File: config.mk
export PLATFORM = ihp-sg13g2
export DESIGN_NAME = clk_switch_ctrl
export DESIGN_NICKNAME = d
export VERILOG_FILES = /design/src/rtl/clk_switch_ctrl.sv
export SDC_FILE = /design/constraint.sdc
export NUM_CORES = 1
export LEC_CHECK = 0
export BUFFER_PORTS_ARGS = -buffer_cell sg13g2_buf_2
export CORE_MARGIN = 17
export CORE_UTILIZATION = 55
export DETAILED_ROUTE_END_ITERATION = 12
export GPL_TIMING_DRIVEN = 0
export PLACE_DENSITY = 0.82
export SYNTH_ARGS = -nofsm -noshare
export SYNTH_HDL_FRONTEND = slang
export SYNTH_SLANG_ARGS = --single-unit
File: constraint.sdc
create_clock -name clk -period 1.5 [get_ports clk]
set_clock_uncertainty 0.15 [all_clocks]
set_input_delay 0.15 -clock clk [delete_from_list [all_inputs] [get_ports clk]]
set_output_delay 0.15 -clock clk [all_outputs]
set_load 0.01 [all_outputs]
File: src/rtl/clk_switch_ctrl.sv
// -----------------------------------------------------------------------------
// clk_switch_ctrl
//
// Sequencing controller for the glitch-free clock switch. It produces the
// switch's `sel` input, choosing clk0 (always-on reference) or clk1 (PLL
// output). Switch requests arrive over a valid/ready handshake. clk1 is only
// selected after the PLL lock indication has been high for LOCK_FILTER
// consecutive synchronized cycles. After every change of `sel` the value is
// held for SETTLE_CYCLES cycles so the switch's internal handshake can finish.
// If lock drops while clk1 is selected, the block falls back to clk0 on its
// own. The block runs on the always-on reference clock.
//
// Ports:
//   clk              always-on reference clock (same source as clk0)
//   rst_n            asynchronous active-low reset
//   req_valid        switch request valid
//   req_sel          requested source: 0 = clk0, 1 = clk1
//   req_ready        request can be accepted (IDLE only, low in reset)
//   pll_lock         PLL lock, asynchronous to clk
//   sel              registered select to the clock switch
//   busy             a request or fallback is in progress
//   done_pulse       one-cycle pulse when a request completes successfully
//   err_pulse        one-cycle pulse on lock timeout or aborted request
//   lock_lost_pulse  one-cycle pulse on automatic fallback to clk0
// -----------------------------------------------------------------------------
module clk_switch_ctrl #(
  parameter int unsigned LOCK_FILTER   = 8,
  parameter int unsigned LOCK_TIMEOUT  = 1024,
  parameter int unsigned SETTLE_CYCLES = 16,
  parameter int unsigned CNT_W         = 16
) (
  input  logic clk,
  input  logic rst_n,
  input  logic req_valid,
  input  logic req_sel,
  output logic req_ready,
  input  logic pll_lock,
  output logic sel,
  output logic busy,
  output logic done_pulse,
  output logic err_pulse,
  output logic lock_lost_pulse
);

  typedef enum logic [1:0] {
    IDLE      = 2'd0,
    WAIT_LOCK = 2'd1,
    SETTLE    = 2'd2
  } state_t;

  localparam logic [CNT_W-1:0] LOCK_LAST   = CNT_W'(LOCK_FILTER - 1);
  localparam logic [CNT_W-1:0] TMO_LAST    = CNT_W'(LOCK_TIMEOUT - 1);
  localparam logic [CNT_W-1:0] SETTLE_LAST = CNT_W'(SETTLE_CYCLES - 1);

  state_t           state;
  logic             lock_meta;
  logic             lock_s;
  logic             started;
  logic             fallback;
  logic [CNT_W-1:0] lock_cnt;
  logic [CNT_W-1:0] tmo_cnt;
  logic [CNT_W-1:0] settle_cnt;
  logic             fall_now;
  logic             accept;

  // Two-flop synchronizer bringing the PLL lock into the reference domain.
  always_ff @(posedge clk or negedge rst_n) begin
    if (!rst_n) begin
      lock_meta <= 1'b0;
      lock_s    <= 1'b0;
    end else begin
      lock_meta <= pll_lock;
      lock_s    <= lock_meta;
    end
  end

  // Keeps req_ready low while reset is asserted even though the state
  // register already reads IDLE; it rises on the first edge after release.
  always_ff @(posedge clk or negedge rst_n) begin
    if (!rst_n) begin
      started <= 1'b0;
    end else begin
      started <= 1'b1;
    end
  end

  // Loss of lock while clk1 is selected wins over everything else, including
  // a request presented in the same cycle.
  assign fall_now  = sel && !lock_s && (state != WAIT_LOCK);
  assign req_ready = started && (state == IDLE) && !fall_now;
  assign accept    = req_valid && req_ready;
  assign busy      = (state != IDLE);

  // Main sequencer. `fallback` marks a settle window that was started by lock
  // loss, so its completion returns to IDLE without a done_pulse.
  always_ff @(posedge clk or negedge rst_n) begin
    if (!rst_n) begin
      state           <= IDLE;
      sel             <= 1'b0;
      fallback        <= 1'b0;
      lock_cnt        <= '0;
      tmo_cnt         <= '0;
      settle_cnt      <= '0;
      done_pulse      <= 1'b0;
      err_pulse       <= 1'b0;
      lock_lost_pulse <= 1'b0;
    end else begin
      done_pulse      <= 1'b0;
      err_pulse       <= 1'b0;
      lock_lost_pulse <= 1'b0;
      if (fall_now) begin
        sel             <= 1'b0;
        lock_lost_pulse <= 1'b1;
        state           <= SETTLE;
        settle_cnt      <= '0;
        fallback        <= 1'b1;
        // A clk1 request still settling is abandoned and reported as an error.
        if (state == SETTLE) begin
          err_pulse <= 1'b1;
        end
      end else begin
        case (state)
          IDLE: begin
            if (accept) begin
              if (req_sel == sel) begin
                done_pulse <= 1'b1;
              end else if (!req_sel) begin
                sel        <= 1'b0;
                state      <= SETTLE;
                settle_cnt <= '0;
                fallback   <= 1'b0;
              end else begin
                state    <= WAIT_LOCK;
                lock_cnt <= '0;
                tmo_cnt  <= '0;
              end
            end
          end
          WAIT_LOCK: begin
            tmo_cnt  <= tmo_cnt + 1'b1;
            lock_cnt <= lock_s ? (lock_cnt + 1'b1) : '0;
            // Qualification is checked first so it beats a coincident timeout.
            if (lock_s && (lock_cnt == LOCK_LAST)) begin
              sel        <= 1'b1;
              state      <= SETTLE;
              settle_cnt <= '0;
              fallback   <= 1'b0;
            end else if (tmo_cnt == TMO_LAST) begin
              err_pulse <= 1'b1;
              state     <= IDLE;
            end
          end
          SETTLE: begin
            if (settle_cnt == SETTLE_LAST) begin
              state      <= IDLE;
              done_pulse <= !fallback;
              fallback   <= 1'b0;
            end else begin
              settle_cnt <= settle_cnt + 1'b1;
            end
          end
          default: begin
            state <= IDLE;
          end
        endcase
      end
    end
  end

endmodule

==> results.toml, run 1 <==
[run_status]
status = "finished, violations left"
failed_checks = "max-fanout violations, negative setup slack"

[floorplan]
die_h_um = 138
ios = 11
core_area_sq_mm = 0.0106
initial_core_util_pct = 56.3
fp.dieW_um = 138
taps = 0
die_area_sq_mm = 0.0191
placementRows = 27

[power]
leakage_nw = 263
p_int_mw = 3.91
p_seq_share_pct = 48.0
switching_share_pct = 24.9
clkPwrFrac_pct = 24.3
netSwitchingPower_mw = 1.29
p_per_area_mw_per_mm2 = 711
peakVddDrop_mv = 7.54
comb_power_share_pct = 27.6

[grt]
grt_use_total_pct = 8.90
grt_max_degree = 17
grt_pass1_wl_um = 19400
grt_antenna_before_repair = 0
grt_overflow = 0
grt_pass1_vias = 3143

[clock_tree]
cts_tree = "done"
root_buffer = "buf_4"
cts_buffers = 17
cts_buffer_depth = 2
insertion_delay_ps = 330
clkTransAtPathRegs_ps = 30
ctsHtreeMaxLevel = 4
clock-sinks = 58

[logic_synthesis]
ys.flop_type = "dfrbpq_1"
netlist_instances = 376
yosysMostFrequentCell = "dfrbpq_1"
synth_comb_area_leader = "simple AND/OR/NAND/NOR gates"
syn_area_per_cell_sq_um = 15.8
synth_area_leaders = "dfrbpq_1 48%, o21ai_1 8.4%, a21oi_1 5.2%"
synth.mux.area_fraction_pct = 3.05
synth-seq-cells = 58
synth_seq_area_share_pct = 47.7
synth-compound-area-share_pct = 16.7
synth-simple-area-share_pct = 26.9
syn_area_sq_mm = 0.00595
synth_nets = 381
synth_top_area_share_pct = 47.7
ys_top_cells_by_count = "58 x dfrbpq_1, 55 x o21ai_1, 34 x a21oi_1"
ys_types = 33
synth_area_leader_cell = "dfrbpq_1"
synth_xor_area_share_pct = 0.975
yosys_warnings = 1

[routing]
metal2_length_um = 6170
routed_wl_um = 12200
drt-pass1-iter-count = 5
drt_iter0_markers = 299
drc = 0
vias = 3281
top_layer = "Metal5"
drt-vias-per-instance = 6.95
dr_wl_metal3_um = 4970
drt.antenna.violating_nets = 0
wl_per_cell_um = 25.8
wl_metal4_um = 1020

[critical_path]
reg2reg_slack_ps = -20
worst_path_largest_cell_delay_ps = 220
cp-start-kind = "flop"
worstPathMaxFanout = 8
cp_common_cell = "buf_8"
arrival_ps = 1570
r2r-end = "settle_cnt[13]"
slowest_stage = "and4_1"
timing.rr.start = "lock_cnt[9]"
r2r_cells = 9
critPathCaptureType = "flop"
required_ps = 1560
critical_path_class = "reg -> reg"
path_cells = "nor4_2 > and4_1 > a221oi_1 > buf_2 > buf_8 > buf_8 > buf_16 > or3_1 > a21oi_2"

[cells_and_area]
antenna_cells = 0
fin_nets = 473
drive_gt1_share_pct = 19.5
synthToLayoutAreaGrowth_pct = 22.9

[timing]
finalHoldViolations = 0
slew_violations = 0
worst_slew_pin_slew_ps = 298
fin_tns_setup_ps = -23.4
post-route-min-period_ps = 1520
rsz0062_at_grt = "true"
fin_ws_ps = -16.5
finalSetupViolCount = 3
fmax_mhz = 659
fin_crit_sh_pct = 101
slew_headroom_pct = 88.1
drv_fanout = 1
worst_hold_slack_ps = 34.5

[placed_design]
gp_congestion = 0.476
hpwl_um = 8010
portBuffers = 10

[hold_path]
hold_path_class = "in -> reg"
min_from = "req_sel"
hold_end = "done_pulse"
min_path_cells = 5

[job]
maxCapViolCount = 0
[logic make-up after synthesis]
kind of cell / Yosys count
compound gates: 104
xor+xnor: 4
buf+inv: 37
flops: 58
mux: 10
other cells: 1
simple gates: 162
[layout by cell type (no fill, tap or decap), drive strengths merged, types with 2 or more instances in the layout]
master / count
nand4: 10
and2: 18
nand3: 15
dlygate4sd3: 3
buf: 106
inv: 24
nand2b: 4
nor3: 11
mux2: 10
nor2: 21
a221oi: 2
dfrbpq: 58
or3: 11
a21o: 9
nand2: 24
a22oi: 4
or2: 3
nor2b: 7
and4: 7
a21oi: 34
nor4: 15
xnor2: 3
nand3b: 10
o21ai: 55
and3: 5
[per-layer routing]
metal	vias to the layer above	track usage, %
Metal1	1594	-
Metal2	1485	24.5
Metal3	200	12.4
Metal4	2	0.342
Metal5	-	0
[what timing repair did]
| item | in CTS | in global routing |
|---|---|---|
| gates resized for setup | 36 | 35 |
| setup buffers | 23 | 15 |
| hold buffers | 2 | 1 |
| gates cloned | 0 | 0 |
| endpoints found under the hold margin | 3 | 1 |
| pin swaps | 9 | 22 |
| endpoints found under the setup margin | 45 | 44 |
[how the worst max path moves through the flow]
stage / from / to / slack, ps
2_1_floorplan: tmo_cnt[0] / tmo_cnt[10] / 150
3_3_place_gp: tmo_cnt[0] / err_pulse / -50
3_5_place_dp: lock_cnt[7] / settle_cnt[8] / -320
4_1_cts: lock_cnt[12] / settle_cnt[13] / -9
5_1_grt: settle_cnt[3] / settle_cnt[9] / -90
6_report: lock_cnt[9] / settle_cnt[13] / -20
[flip-flops by register name, indices dropped and copies added, names as in the netlist, 2 cells and up]
| signal | cells |
|---|---|
| settle_cnt | 16 |
| state | 2 |
| tmo_cnt | 16 |
| lock_cnt | 16 |
[power groups by stage]
| stage | combinational (mW) | sequential [mW] | clock, mW |
|---|---|---|---|
| CTS | 1.18 | 2.49 | 1.28 |
| finish | 1.44 | 2.50 | 1.27 |
| detailed placement | 1.04 | 2.51 | 0 |
| global route | 1.55 | 2.51 | 1.36 |
| floorplan | 0.691 | 2.50 | 0 |
| global placement | 0.912 | 2.52 | 0 |
[final cells by class]
cell class              count  area, sq um
plain buffers              17          221
flip-flops and latches     58         2860
inverters                  18         98.0
clock buffers              17          392
repair buffers             75          764
multi-input cells         280         2940
clock inverters             6         32.7
fillers                   449         3270
tie cells                   1         7.26
[worst max-delay path: cells and delay by family, from the launching register on]
kind | cells | cell delay [ps]
simple gates | 3 | 520
compound gates | 2 | 160
flops | 1 | 190
buf+inv | 4 | 360
[stage by stage]
stage | worst slack, ps | cell area, sq um | utilization [%] | power (mW) | std cells
global placement | -45.4 | 6040 | 57.1 | 3.43 | 386
finish | -16.5 | 7320 | 69.1 | 5.20 | 472
global route | -92.5 | 7320 | 69.1 | 5.43 | 472
detailed placement | -323 | 6240 | 59.0 | 3.56 | 413
floorplan | 149 | 5950 | - | 3.19 | 376
CTS | -8.77 | 6970 | 65.9 | 4.96 | 459
(Power assumes the default switching activity.)
==> inputs of run 2 (changes only) <==
--- a/config.mk
+++ b/config.mk
@@ -10,7 +10,7 @@
 export CORE_UTILIZATION = 55
 export DETAILED_ROUTE_END_ITERATION = 12
 export GPL_TIMING_DRIVEN = 0
-export PLACE_DENSITY = 0.82
+export PLACE_DENSITY = 0.74
 export SYNTH_ARGS = -nofsm -noshare
 export SYNTH_HDL_FRONTEND = slang
 export SYNTH_SLANG_ARGS = --single-unit
==> results.toml, run 2 (synthesized netlist as in run 1, its figures left out) <==
[run_status]
status = "finished, violations left"
failed_checks = "max-fanout violations, negative setup slack"

[timing]
worst_hold_slack_ps = 44.3
worst_slew_pin_slew_ps = 325
fin_tns_setup_ps = -8.81
fmax_mhz = 665
finalHoldViolations = 0
post-route-min-period_ps = 1500
rsz0062_at_grt = "true"
fin_crit_sh_pct = 100
slew_violations = 0
finalSetupViolCount = 3
slew_headroom_pct = 87.1
drv_fanout = 1
fin_ws_ps = -4.05

[power]
switching_share_pct = 24.8
comb_power_share_pct = 27.1
leakage_nw = 260
p_int_mw = 3.89
power_mw = 5.18
clkPwrFrac_pct = 24.7
p_per_area_mw_per_mm2 = 712
peakVddDrop_mv = 8.42
p_seq_share_pct = 48.3
netSwitchingPower_mw = 1.29

[placed_design]
portBuffers = 10
placed_cells = 413
gp_congestion = 0.479
hpwl_um = 7660

[routing]
metal2_length_um = 5800
drt_iter0_markers = 346
drt.antenna.violating_nets = 0
top_layer = "Metal4"
drt-pass1-iter-count = 4
drc = 0
dr_wl_metal3_um = 5070
wl_per_cell_um = 24.2
drt-vias-per-instance = 6.62
wl_metal4_um = 583
routed_wl_um = 11400
vias = 3132

[cells_and_area]
fin_nets = 474
fillers = 481
multi_input_area_sq_mm = 0.00291
drive_gt1_share_pct = 18.0
reg_top3 = "lock_cnt x16, settle_cnt x16, tmo_cnt x16"
antenna_cells = 0
most-common-layout-cells = "55 x o21ai_1, 52 x buf_1, 49 x dfrbpq_1"
synthToLayoutAreaGrowth_pct = 22.3
final_common_cell = "o21ai_1"
regArea_sq_mm = 0.00286
fin_cells = 473

[floorplan]
fp.dieW_um = 138
placementRows = 27
ios = 11
die_area_sq_mm = 0.0191
initial_core_util_pct = 56.3
core_area_sq_mm = 0.0106
taps = 0
die_h_um = 138

[clock_tree]
insertion_delay_ps = 340
cts_buffers = 17
ctsHtreeMaxLevel = 4
cts_tree = "done"
cts_buffer_depth = 2
root_buffer = "buf_4"
clkTransAtPathRegs_ps = 30
clock-sinks = 58

[job]
maxCapViolCount = 0

[critical_path]
required_ps = 1570
arrival_ps = 1570
critical_path_class = "reg -> reg"
worstPathMaxFanout = 8
critPathCaptureType = "flop"
cp-start-kind = "flop"

[grt]
grt_pass1_vias = 3043
grt_antenna_before_repair = 0
grt_pass1_wl_um = 18200
grt_overflow = 0
grt_use_total_pct = 8.42
grt_max_degree = 17

[hold_path]
hold_path_class = "reg -> reg"
-- run 2: cell types whose count changed in the layout (fill, tap and decap cells not counted), sizes merged --
cell / change
buf: +2
dlygate4sd3: -1
-- run 2: routing by layer --
layer   GRT usage [%]  up-vias
Metal5              0        -
Metal3           12.9      110
Metal2           21.8     1431
Metal4          0.171        0
Metal1              -     1591
-- run 2: final cells by class --
| cell class | count | area share [%] |
|---|---|---|
| multi-input cells | 280 | 40.0 |
| flip-flops and latches | 58 | 39.3 |
| repair buffers | 77 | 10.7 |
| clock buffers | 17 | 5.38 |
| plain buffers | 16 | 2.74 |
| inverters | 18 | 1.35 |
| clock inverters | 6 | 0.449 |
| tie cells | 1 | 0.0997 |
-- run 2: worst max-delay path, cell delays in order (launching register included) --
cell	delay [ps]
dfrbpq_2	190
nor4_2	180
and4_1	210
a221oi_1	100
buf_2	110
buf_8	90
buf_16	80
buf_16	70
or3_1	130
a21oi_1	70
-- run 2: through the flow --
step / util, % / area (sq um) / setup slack (ps)
2_1_floorplan: - / 5950 / 149
5_1_grt: 68.8 / 7280 / -67.8
3_3_place_gp: 57.1 / 6040 / -44.5
6_report: 68.8 / 7280 / -4.05
4_1_cts: 65.5 / 6930 / 4.66
3_5_place_dp: 59.0 / 6240 / -323
-- run 2: final timing paths --
path                                  start             end  slack (ps)  cells past startpoint
worst max register to register  lock_cnt[9]   settle_cnt[7]          -4                      9
min in group asynchronous             rst_n        state[1]         170                      3
worst min register to register    lock_meta          lock_s          40                      0
worst max-delay path            lock_cnt[9]   settle_cnt[7]          -4                      9
worst min-delay path              lock_meta          lock_s          40                      0
max in group asynchronous             rst_n  settle_cnt[10]         670                      4
-- run 2: repair_timing --
action | 4_1_cts | 5_1_grt
gates cloned | 0 | 0
endpoints found under the setup margin | 45 | 45
setup buffers | 16 | 22
pin swaps | 9 | 23
hold buffers | 2 | 0
resized for setup | 35 | 28
endpoints found under the hold margin | 2 | 0
-- run 2: power by group through the flow --
| stage | sequential, mW | clock (mW) | combinational, mW |
|---|---|---|---|
| 4_1_cts | 2.49 | 1.29 | 1.18 |
| 3_5_place_dp | 2.51 | 0 | 1.04 |
| 5_1_grt | 2.52 | 1.36 | 1.52 |
| 6_report | 2.50 | 1.28 | 1.40 |
| 3_3_place_gp | 2.52 | 0 | 0.922 |
| 2_1_floorplan | 2.50 | 0 | 0.691 |
==> inputs of run 3 (changes only) <==
--- a/config.mk
+++ b/config.mk
@@ -6,10 +6,12 @@
 export NUM_CORES = 1
 export LEC_CHECK = 0
 export BUFFER_PORTS_ARGS = -buffer_cell sg13g2_buf_2
+export CORE_ASPECT_RATIO = 0.6
 export CORE_MARGIN = 17
 export CORE_UTILIZATION = 55
 export DETAILED_ROUTE_END_ITERATION = 12
 export GPL_TIMING_DRIVEN = 0
+export HOLD_SLACK_MARGIN = 0.05
 export PLACE_DENSITY = 0.74
 export SYNTH_ARGS = -nofsm -noshare
 export SYNTH_HDL_FRONTEND = slang
==> results.toml, run 3 (synthesized netlist as in run 1, its figures left out) <==
[run_status]
status = "finished, violations left"
failed_checks = "max-fanout violations"

[timing]
slew_headroom_pct = 88.1
finalHoldViolations = 0
worst_slew_pin_slew_ps = 297
fin_crit_sh_pct = 99.1
fmax_mhz = 673
rsz0062_at_grt = "true"
worst_hold_slack_ps = 104
drv_fanout = 1
slew_violations = 0
finalSetupViolCount = 0
post-route-min-period_ps = 1490
fin_ws_ps = 13.1

[clock_tree]
cts_buffers = 17
root_buffer = "buf_4"
cts_buffer_depth = 2
ctsHtreeMaxLevel = 4
cts_tree = "done"
insertion_delay_ps = 340
clkTransAtPathRegs_ps = 30
clock-sinks = 58

[power]
peakVddDrop_mv = 5.42
p_per_area_mw_per_mm2 = 723
leakage_nw = 223

[routing]
wl_per_cell_um = 26.2
drt_iter0_markers = 212
vias = 3190
drc = 0
drt.antenna.violating_nets = 0
routed_wl_um = 12500
drt-pass1-iter-count = 4
drt-vias-per-instance = 6.70

[hold_path]
hold_path_class = "in -> reg"

[floorplan]
placementRows = 20
die_area_sq_mm = 0.0193
taps = 0
fp.dieW_um = 168
ios = 11
die_h_um = 115
initial_core_util_pct = 58.8
core_area_sq_mm = 0.0101

[placed_design]
hpwl_um = 8400
pre_cts_ws_ps = -332
gp_congestion = 0.448
placed_area_sq_mm = 0.00624
portBuffers = 10

[cells_and_area]
fin_nets = 477
final_common_cell = "o21ai_1"
drive_gt1_share_pct = 21.8
fin_area_sq_mm = 0.00739
reg_top3 = "lock_cnt x16, settle_cnt x16, tmo_cnt x16"
most-common-layout-cells = "55 x o21ai_1, 50 x buf_1, 42 x dfrbpq_1"
antenna_cells = 0
synthToLayoutAreaGrowth_pct = 24.1

[critical_path]
worst_path_largest_cell_delay_ps = 200
crit_family = "buffers and inverters"
path_buf_inv = 4
arrival_ps = 1560
critPathCaptureType = "flop"
worstPathMaxFanout = 8
critical_path_class = "reg -> reg"
slowest_stage = "dfrbpq_2"
required_ps = 1570
reg2reg_slack_ps = 10
path_cells = "buf_8 > nor2b_2 > a21oi_1 > o21ai_1 > buf_1 > buf_4 > and2_2 > buf_1 > mux2_1"
cp_common_cell = "buf_1"
cp-start-kind = "flop"

[grt]
grt_antenna_before_repair = 0
grt_use_total_pct = 8.77
grt_pass1_vias = 3211
grt_overflow = 0
grt_pass1_wl_um = 18900
grt_max_degree = 17

[job]
maxCapViolCount = 0
==> run 3: cell types whose count changed in the layout (fill, tap and decap cells not counted), sizes merged <==
cell / change
dlygate4sd3: +1
buf: +2
==> run 3: metrics by stage <==
| step | setup TNS (ps) | util (%) | std cells | total power [mW] |
|---|---|---|---|---|
| after CTS | 0 | 68.8 | 454 | 5.06 |
| after global routing | -861 | 73.0 | 476 | 5.58 |
| after detailed placement | -7540 | 61.6 | 413 | 3.57 |
| after floorplan | 0 | - | 376 | 3.19 |
| final | 0 | 73.0 | 476 | 5.34 |
| after global placement | -61.2 | 59.7 | 386 | 3.46 |
==> run 3: repair_timing <==
item	4_1_cts	5_1_grt
gates resized for setup	35	48
endpoints found under the setup margin	44	47
hold endpoints to repair	3	0
setup buffers	16	23
pin swaps	10	11
gates cloned	0	0
hold buffers	3	0
==> run 3: layout make-up <==
class	count	area (sq um)
fillers	452	2740
clock buffers	17	392
clock inverters	6	32.7
flip-flops and latches	58	2870
multi-input cells	280	2950
repair buffers	79	836
tie cells	1	7.26
plain buffers	17	194
inverters	18	99.8
==> run 3: power by group <==
group	switching (mW)	total (mW)	internal, mW
combinational	0.776	1.53	0.751
clock	0.483	1.30	0.815
sequential	0.122	2.51	2.39
==> run 3: final timing paths <==
check	from	end	cells past startpoint
max in group asynchronous	rst_n	settle_cnt[6]	5
min in group asynchronous	rst_n	lock_cnt[3]	3
min reg2reg	lock_cnt[10]	lock_cnt[10]	1
min	req_valid	done_pulse	5
max reg2reg	sel	sel	9
max	sel	sel	9
==> run 3: worst register-to-register path: cells and delay by family, from the launching register on <==
family / cells / stage delay [ps]
buffers and inverters: 4 / 390
AND/OR/NAND/NOR: 2 / 250
AO/OA/AOI/OAI: 2 / 230
flip-flops: 1 / 200
multiplexers: 1 / 150
==> run 3: layer usage <==
| metal | GRT usage, % | vias to the layer above | wire length, um |
|---|---|---|---|
| Metal1 | - | 1596 | - |
| Metal2 | 18.5 | 1493 | 5740 |
| Metal3 | 16.7 | 96 | 6290 |
| Metal4 | 0 | 5 | 394 |
| Metal5 | 0 | - | 52 |
